<file path="src/rtl/vga_bars_ctrl.sv">
// ---------------------------------------------------------------------------
// vga_bars_ctrl
//   Animation controller for the VgaBars pattern. It turns the VGA vertical
//   sync into a one-cycle frame tick and moves a horizontal split line up and
//   down between row 0 and row MAX_Y. A single toggle pulse starts the
//   animation, pauses it, and resumes it in the direction it was moving.
//
// Parameters
//   MAX_Y      lowest row the split line reaches (1..511)
//   STEP       rows moved per step event (1..8)
//   FRAME_DIV  frame ticks per step event (1..255)
//
// Ports
//   i_Clk           sole clock, rising edge
//   i_Reset         synchronous, active-high reset
//   i_VSync         active-low vertical sync from the timing generator
//   i_Toggle        one-cycle pulse: start / pause / resume
//   i_SpeedUp       (VGA_BARS_CTRL_SPEED_EN only) one-cycle pulse, step + 1
//   i_SpeedDown     (VGA_BARS_CTRL_SPEED_EN only) one-cycle pulse, step - 1
//   o_NewFrameTick  one-cycle pulse per frame (VgaBars frame-tick input)
//   o_SplitLineY    current split-line row, 0..MAX_Y
//   o_Direction     0 = moving down (Y increasing), 1 = moving up
//   o_Running       high while animating (RUN_DOWN / RUN_UP)
//
// Configuration
//   `define VGA_BARS_CTRL_SPEED_EN to add the run-time speed controls; the
//   default build uses the constant STEP.
// ---------------------------------------------------------------------------
module vga_bars_ctrl #(
    parameter int MAX_Y     = 479,
    parameter int STEP      = 1,
    parameter int FRAME_DIV = 1
) (
    input  logic       i_Clk,
    input  logic       i_Reset,
    input  logic       i_VSync,
    input  logic       i_Toggle,
`ifdef VGA_BARS_CTRL_SPEED_EN
    input  logic       i_SpeedUp,
    input  logic       i_SpeedDown,
`endif
    output logic       o_NewFrameTick,
    output logic [8:0] o_SplitLineY,
    output logic       o_Direction,
    output logic       o_Running
);

    localparam logic [1:0] ST_IDLE     = 2'd0;
    localparam logic [1:0] ST_RUN_DOWN = 2'd1;
    localparam logic [1:0] ST_RUN_UP   = 2'd2;
    localparam logic [1:0] ST_PAUSED   = 2'd3;

    localparam logic [9:0] MAX_Y_W   = 10'(MAX_Y);
    localparam logic [8:0] MAX_Y_ROW = 9'(MAX_Y);
    localparam logic [7:0] DIV_LAST  = 8'(FRAME_DIV - 1);
    localparam logic [3:0] STEP_INIT = 4'(STEP);

    logic [1:0] state, state_n;
    logic [8:0] y, y_n;
    logic       dir, dir_n;
    logic [7:0] div_cnt, div_cnt_n;
    logic [3:0] step;
    logic       r_VSync;
    logic       running;
    logic [9:0] y_sum;
    logic [9:0] y_w;
    logic [9:0] step_w;

    assign running = (state == ST_RUN_DOWN) || (state == ST_RUN_UP);

    // ---------------------------------------------------------------------
    // Step size: constant, or a saturating 1..8 register when speed control
    // is built in. Opposing pulses in the same cycle cancel.
    // ---------------------------------------------------------------------
`ifdef VGA_BARS_CTRL_SPEED_EN
    always_ff @(posedge i_Clk) begin
        if (i_Reset) begin
            step <= STEP_INIT;
        end else if (i_SpeedUp && !i_SpeedDown && step != 4'd8) begin
            step <= step + 4'd1;
        end else if (i_SpeedDown && !i_SpeedUp && step != 4'd1) begin
            step <= step - 4'd1;
        end
    end
`else
    assign step = STEP_INIT;
`endif

    // Ten-bit intermediates keep Y + step from wrapping past row 511.
    assign y_w    = {1'b0, y};
    assign step_w = {6'd0, step};
    assign y_sum  = y_w + step_w;

    // ---------------------------------------------------------------------
    // Next-state logic. A toggle always wins over a coincident step event,
    // so the split line never moves in a cycle that changes run/pause state.
    // The step event is the registered frame tick seen while running.
    // ---------------------------------------------------------------------
    always_comb begin
        // NOTE: every output of this block gets a default first, so no path
        // leaves a value unassigned and no latch is inferred.
        state_n   = state;
        y_n       = y;
        dir_n     = dir;
        div_cnt_n = div_cnt;

        if (i_Toggle) begin
            case (state)
                ST_IDLE: begin
                    state_n   = ST_RUN_DOWN;
                    dir_n     = 1'b0;
                    div_cnt_n = 8'd0;
                end
                ST_RUN_DOWN, ST_RUN_UP: begin
                    // dir keeps the direction for the later resume
                    state_n = ST_PAUSED;
                end
                default: begin
                    state_n   = dir ? ST_RUN_UP : ST_RUN_DOWN;
                    div_cnt_n = 8'd0;
                end
            endcase
        end else if (running && o_NewFrameTick) begin
            if (div_cnt == DIV_LAST) begin
                div_cnt_n = 8'd0;
                if (state == ST_RUN_DOWN) begin
                    if (y_sum >= MAX_Y_W) begin
                        y_n     = MAX_Y_ROW;
                        state_n = ST_RUN_UP;
                        dir_n   = 1'b1;
                    end else begin
                        y_n = y_sum[8:0];
                    end
                end else begin
                    if (y_w <= step_w) begin
                        y_n     = 9'd0;
                        state_n = ST_RUN_DOWN;
                        dir_n   = 1'b0;
                    end else begin
                        y_n = y - {5'd0, step};
                    end
                end
            end else begin
                div_cnt_n = div_cnt + 8'd1;
            end
        end
    end

    // ---------------------------------------------------------------------
    // State registers and frame-tick detection. r_VSync clears on reset so a
    // sync that is already low at reset does not produce a spurious tick.
    // ---------------------------------------------------------------------
    always_ff @(posedge i_Clk) begin
        // NOTE: sequential state uses non-blocking assignments so every
        // register samples the pre-edge values of the others.
        if (i_Reset) begin
            state          <= ST_IDLE;
            y              <= 9'd0;
            dir            <= 1'b0;
            div_cnt        <= 8'd0;
            r_VSync        <= 1'b0;
            o_NewFrameTick <= 1'b0;
        end else begin
            state          <= state_n;
            y              <= y_n;
            dir            <= dir_n;
            div_cnt        <= div_cnt_n;
            r_VSync        <= i_VSync;
            o_NewFrameTick <= r_VSync && !i_VSync;
        end
    end

    assign o_SplitLineY = y;
    assign o_Direction  = dir;
    assign o_Running    = running;

endmodule

</file>
<file path="config.mk">
export PLATFORM = asap7
export DESIGN_NAME = vga_bars_ctrl
export DESIGN_NICKNAME = d
export VERILOG_FILES = /design/src/rtl/vga_bars_ctrl.sv
export SDC_FILE = /design/constraint.sdc
export NUM_CORES = 1
export LEC_CHECK = 0
export ABC_CLOCK_PERIOD_IN_PS = 520
export BUFFER_PORTS_ARGS = -buffer_cell BUFx4_ASAP7_75t_R
export CAP_MARGIN = 20
export CORE_MARGIN = 1
export CORE_UTILIZATION = 45
export CORNER = WC
export CTS_BUF_LIST = BUFx4_ASAP7_75t_R BUFx8_ASAP7_75t_R
export DETAILED_ROUTE_END_ITERATION = 16
export GPL_ROUTABILITY_DRIVEN = 0
export PLACE_DENSITY = 0.66
export SLEW_MARGIN = 10
export SYNTH_ARGS = -nofsm -noshare
export SYNTH_HDL_FRONTEND = slang
export SYNTH_SLANG_ARGS = --single-unit
</file>
<file path="constraint.sdc">
# times in ps, capacitances in fF
create_clock -name i_Clk -period 520 [get_ports i_Clk]
set_input_delay 26 -clock i_Clk [delete_from_list [all_inputs] [get_ports i_Clk]]
set_output_delay 26 -clock i_Clk [all_outputs]
set_load 5 [all_outputs]
</file>
==> results of run 1 <==
==> layout make-up <==
type / count / area share [%]
sequential: 22 / 25.5
multi-input combinational: 124 / 54.1
inverter: 23 / 4.06
clock buffer: 3 / 1.22
clock inverter: 1 / 0.290
timing repair buffer: 25 / 8.99
tap: 50 / 5.80
==> layer usage <==
metal | wire length, um | track usage [%] | up-vias
M1 | - | - | 682
M2 | 167 | 14.9 | 902
M3 | 198 | 12.6 | 95
M4 | 36 | 2.19 | 10
M5 | 7 | 1.42 | 0
M6 | 0 | 0 | 0
M7 | 0 | 0 | -
==> what timing repair did <==
| action | in CTS | in global routing |
|---|---|---|
| endpoints found under the hold margin | 9 | 0 |
| gates resized for setup | 0 | 0 |
| setup buffers | 0 | 0 |
| hold buffers | 2 | 0 |
==> through the flow <==
step                hold slack [ps]  area (um2)  cells  total power, uW
detailed placement             70.9        24.6    242             52.9
finish                       0.0810        25.2    248             73.5
floorplan                      36.8        22.2    183             51.0
global route                   2.49        25.2    248             75.1
CTS                           0.794        25.2    248             73.7
global placement               69.7        24.6    242             52.9
==> flip-flops by register name, indices dropped and copies added, names as in the netlist <==
signal and count:
div_cnt 8, state 2, r_VSync 1, o_NewFrameTick 1
o_SplitLineY 9, o_Direction 1
==> where the power goes <==
group | total [uW] | internal (uW) | switching, uW
Clock | 22.0 | 8.84 | 13.2
Sequential | 40.4 | 39.7 | 0.597
Combinational | 11.1 | 4.24 | 6.62
Total | 73.5 | 52.8 | 20.4
==> kinds of logic after synthesis <==
logic type / Yosys count / share of synthesized area, %
buffers and inverters: 37 / 9.96
XOR/XNOR: 5 / 3.67
AO/OA/AOI/OAI: 52 / 28.4
flip-flops: 22 / 28.8
AND/OR/NAND/NOR: 67 / 29.2
==> how the worst max path moves through the flow <==
stage / end / slack (ps) / cells after the start
floorplan: o_SplitLineY[6]$_SDFFE_PP0P_ / 96 / 7
global placement: o_SplitLineY[7]$_SDFFE_PP0P_ / 92 / 5
detailed placement: o_SplitLineY[7]$_SDFFE_PP0P_ / 91 / 5
CTS: o_SplitLineY[7]$_SDFFE_PP0P_ / 88 / 5
global route: state[0]$_SDFFE_PP0P_ / 76 / 5
finish: o_SplitLineY[7]$_SDFFE_PP0P_ / 85 / 5
==> critical path, stage by stage (launching register included) <==
cell and delay, ps:
DFFHQNx1 117, OR4x2 92, OR3x2 74, OR4x2 75, AOI22x1 22, OA21x2 35
==> cells in the final DEF, fill, tap and decap left out, types with 2 or more instances in the layout <==
cell / Yosys / layout
INVx1: 22 / 22
DFFHQNx1: 22 / 22
BUFx4: 0 / 18
OR3x1: 12 / 12
OA21x2: 12 / 12
NAND2x1: 11 / 11
AND2x2: 10 / 10
BUFx2: 10 / 10
AO21x1: 9 / 9
AND4x1: 8 / 8
AND3x1: 8 / 8
AOI21x1: 6 / 6
AOI211x1: 5 / 5
OR4x1: 5 / 5
OAI21x1: 5 / 5
AO32x1: 5 / 5
AOI221x1: 3 / 3
OR2x2: 3 / 3
XNOR2x2: 2 / 2
OA22x2: 2 / 2
OA211x2: 2 / 2
OR4x2: 2 / 2
NOR2x1: 2 / 2
AOI22x1: 2 / 2
XOR2x2: 2 / 2
==> metrics.txt, run 1 <==
IO Port Bufs 15; crit path capture type flop; period utilization 83.6%; CP required 579 ps; number of routed nets with antenna violations 0; Antenna Cells 0; reg2reg path depth 5; synth top area cells DFFHQNx1 (29%), OA21x2 (5.5%), OR3x1 (4.7%), INVx1 (4.3%), NAND2x1 (4.3%); Inserted Clock Buffers 3; final worst slack 85.3 ps; core area 47.0 um2; CP arrival 494 ps; Initial Utilization 47.3%; status completed; total track usage 6.41%; Util after Layout 53.5%; crit path launch type flop; Initial DRT Pass Iterations 3; ys async rst share 0%; drt total wl 410 um; 1st-iter DRT viols 56; sequential-to-total area share from yosys stat 28.8%; area of the multi-input gates 13.6 um2; Worst Setup SP o_SplitLineY[3]$_SDFFE_PP0P_; CP Max Fanout 7; Layout area overhead 13.0%; total die area 81.6 um2; worst hold path depth 3; Reg-to-Reg Start o_SplitLineY[3]$_SDFFE_PP0P_; NumNets Final 203; Slew @ Worst Pin 107 ps; chip width 9.03 um; global-route wire length before repair 672 um; final-layout fill cell count 262; CTS tree built; Top FF cell, synth DFFHQNx1; min Tclk post-route 435 ps; routed via count 1689; Yosys top cell by area DFFHQNx1; setup TNS 0 ps; Longest Clk Path Bufs 2; vias in the first global route 1502; Via density 6.81; clock-pin slew on the worst setup and hold paths 40 ps; CTS H-tree depth 1; Synth warnings 1; post-synthesis cell count 183; Post-Synthesis Cell Area 22.2 um2; average size of a mapped cell 0.122 um2; Root Buffer BUFx4; critical path class flop to flop; Hold WC Path Type input pin to flop; synthesized flop and latch total 22; unrepaired setup endpoints after global routing no; Clock Latency Late Sink 77 ps; endpoints failing setup 0; r2r endpoint o_SplitLineY[7]$_SDFFE_PP0P_; Rows 25; f_max 2.30 GHz; Sink Count 22; Reg area 6.42 um2; WHS Endpoint o_Direction$_SDFFE_PP0P_; DRC viols 0; Synth cell types 35; pin count of the biggest net entering global routing 14; I/O pin total 16; Fin. Hold Viols 0; Die Ht 9.03 um; Lkg Pwr 0.355 uW; Hold Path Origin i_Toggle; Max-cap violations 0; register-to-register setup slack 85 ps; HPWL Detailed 317 um; wire per inst 1.65 um; final slew viol count 0; most instantiated cells after synthesis DFFHQNx1 (22), INVx1 (22), OA21x2 (12), OR3x1 (12), NAND2x1 (11); share of post-route cells with drive strength above 1 34.3%; Syn Nets 187; GRT overflow 0; Worst slew margin 66.5%; clk_skew 4.32 ps; post-place setup slack 91.3 ps; PD cells 2920 nW/um2; IR drop worst, VDD 0.000837 V; Yosys top cell area share 28.8%
Power figures use the tool's default switching activity.
==> run 2: changes to the inputs <==
--- a/config.mk
+++ b/config.mk
@@ -5,7 +5,7 @@
 export SDC_FILE = /design/constraint.sdc
 export NUM_CORES = 1
 export LEC_CHECK = 0
-export ABC_CLOCK_PERIOD_IN_PS = 520
+export ABC_CLOCK_PERIOD_IN_PS = 420
 export BUFFER_PORTS_ARGS = -buffer_cell BUFx4_ASAP7_75t_R
 export CAP_MARGIN = 20
 export CORE_MARGIN = 1
==> constraint.sdc (replaced) <==
# times in ps, capacitances in fF
create_clock -name i_Clk -period 420 [get_ports i_Clk]
set_input_delay 21 -clock i_Clk [delete_from_list [all_inputs] [get_ports i_Clk]]
set_output_delay 21 -clock i_Clk [all_outputs]
set_load 5 [all_outputs]
==> run 2 against run 1 <==
Compared with the run above: die area stayed put; count of clock-buffer cells in the layout is 1 higher; clock skew is 0.55 ps lower; setup slack worse by 67 ps; via count is 6.7% higher; clock power is 44% higher; register-to-register slack worse by 67 ps; non-clock buffer count is 18 higher; critical path depth stayed put.
==> metrics.txt, run 2 (synthesis gave the netlist of run 1 again) <==
non-filler cells in the finished layout 266 (+7.3%); NumNets Final 221 (+8.9%); IO Port Bufs 15 (unchanged); critical-path cell list OR4x2 -> OR3x2 -> OR4x2 -> AOI22x1 -> OA21x2; # placed instances 257 (+6.2%); wire length on M2 176 um (+5.4%); IR drop worst, VDD 0.00140 V (+67%); Clock Latency Late Sink 76 ps (about the same); Layout area overhead 19.4%; Setup Buffers After CTS 0 (unchanged); most used cell, CP OR4x2; routed via count 1803 (+6.7%); Hold WC Path Type input pin to flop; M3 routed WL 219 um (+11%); CTS H-tree depth 1 (unchanged); Fin. Hold Viols 0 (unchanged); critical path class flop to flop; pin count of the biggest net entering global routing 13 (-1); unrepaired setup endpoints after global routing no; post-place setup slack 21.5 ps (-69.8 ps); wire length on M4 39 um (+8.3%); core area 47.0 um2 (unchanged); Die Ht 9.03 um (unchanged); Inserted Clock Buffers 3 (unchanged); Longest Clk Path Bufs 2 (unchanged); chip width 9.03 um (unchanged); most frequent cells in the layout BUFx2 (28), INVx1 (22), DFFHQNx1 (22); wire per inst 1.67 um (+0.74%); Max-cap violations 0 (unchanged); Via density 6.78 (-0.47%); total track usage 6.89% (+0.48 points); number of routed nets with antenna violations 0 (unchanged); max FFs per register 9 (unchanged); Rows 25 (unchanged); CTS tree built; post-CTS sizing 0 (unchanged); clock-pin slew on the worst setup and hold paths 38 ps (-2 ps); Post-CTS Hold Buffers 5 (+3); PD cells 3640 nW/um2 (+24%); DRC viols 0 (unchanged); Lkg Pwr 0.382 uW (+7.5%); final worst slack 18.5 ps (-66.9 ps); total die area 81.6 um2 (unchanged); Antenna Cells 0 (unchanged); global-route wire length before repair 710 um (+5.7%); Initial DRT Pass Iterations 4 (+1); GRT overflow 0 (unchanged); Crit path largest cell delay 104 ps (-13 ps); Slew @ Worst Pin 87.7 ps (-19.5 ps); Worst slew margin 72.6% (+6.1 points); 1st-iter DRT viols 24 (-57%); status completed; Sink Count 22 (unchanged); drt total wl 443 um (+8.0%); HPWL Detailed 342 um (+8.1%); share of post-route cells with drive strength above 1 39.8% (+5.5 points); commonest non-fill, non-tap cell in the layout BUFx2; Root Buffer BUFx4; CP arrival 463 ps (-30 ps); period utilization 95.6% (+12 points); crit path capture type flop; clk_skew 3.77 ps (-0.546 ps); final slew viol count 0 (unchanged); CP required 482 ps (-97 ps); crit path launch type flop; endpoints failing setup 0 (unchanged); min Tclk post-route 402 ps (-33.1 ps); CP Max Fanout 6 (-1); f_max 2.49 GHz (+8.2%); I/O pin total 16 (unchanged); Initial Utilization 47.3% (unchanged); slowest stage cell, crit path DFFHQNx1; vias in the first global route 1594 (+6.1%)
[run 2: cell types whose count changed in the layout (fill, tap and decap cells not counted), sizes merged]
cell / previous run / this run
BUF: 28 / 47
INV: 24 / 23
[run 2: path summary, 6_finish.rpt]
check	from	end	slack (ps)	cells past startpoint
max	o_SplitLineY[1]$_SDFFE_PP0P_	o_SplitLineY[7]$_SDFFE_PP0P_	18	5
min reg2reg	r_VSync$_SDFF_PP0_	o_NewFrameTick$_SDFF_PP0_	105	3
max reg2reg	o_SplitLineY[1]$_SDFFE_PP0P_	o_SplitLineY[7]$_SDFFE_PP0P_	18	5
min	i_Reset	div_cnt[1]$_SDFFE_PP0P_	3	3
[run 2: area by class of cell]
type	count	area (um2)
fill	261	20.5
multi-input combinational	124	13.6
sequential	22	6.42
timing repair buffer	43	3.57
tap	50	1.46
inverter	23	1.02
clock buffer	4	0.481
[run 2: critical path, delay by kind of cell, from the launching register on]
kind	cells	cell delay (ps)
flip-flops	1	104
AO/OA/AOI/OAI	2	59
AND/OR/NAND/NOR	3	223
[run 2: metal layers]
metal,GRT usage (%),part of all wire [%],up-vias
M6,0,0,0
M3,14.1,49,100
M7,0,0,-
M4,2.29,8.8,11
M5,1.25,1.6,0
M2,15.6,40,973
M1,-,-,719
[run 2: per-stage QoR]
step                      area (um2)  hold slack (ps)  power (uW)  util (%)  TNS [ps]
after detailed placement        25.7             65.5        66.4      54.7         0
after floorplan                 22.2             31.8        63.1         -     -2.87
final                           26.6             3.24        96.6      56.5         0
after global placement          25.7             64.5        66.2      54.7         0
after global routing            26.6             3.22        98.9      56.5         0
after CTS                       26.6             1.83        97.0      56.5         0
[run 2: power by group]
group          internal (uW)  switching [uW]  total, uW
combinational           6.16            8.71       15.2
clock                   16.4            15.3       31.7
sequential              49.2           0.530       49.8
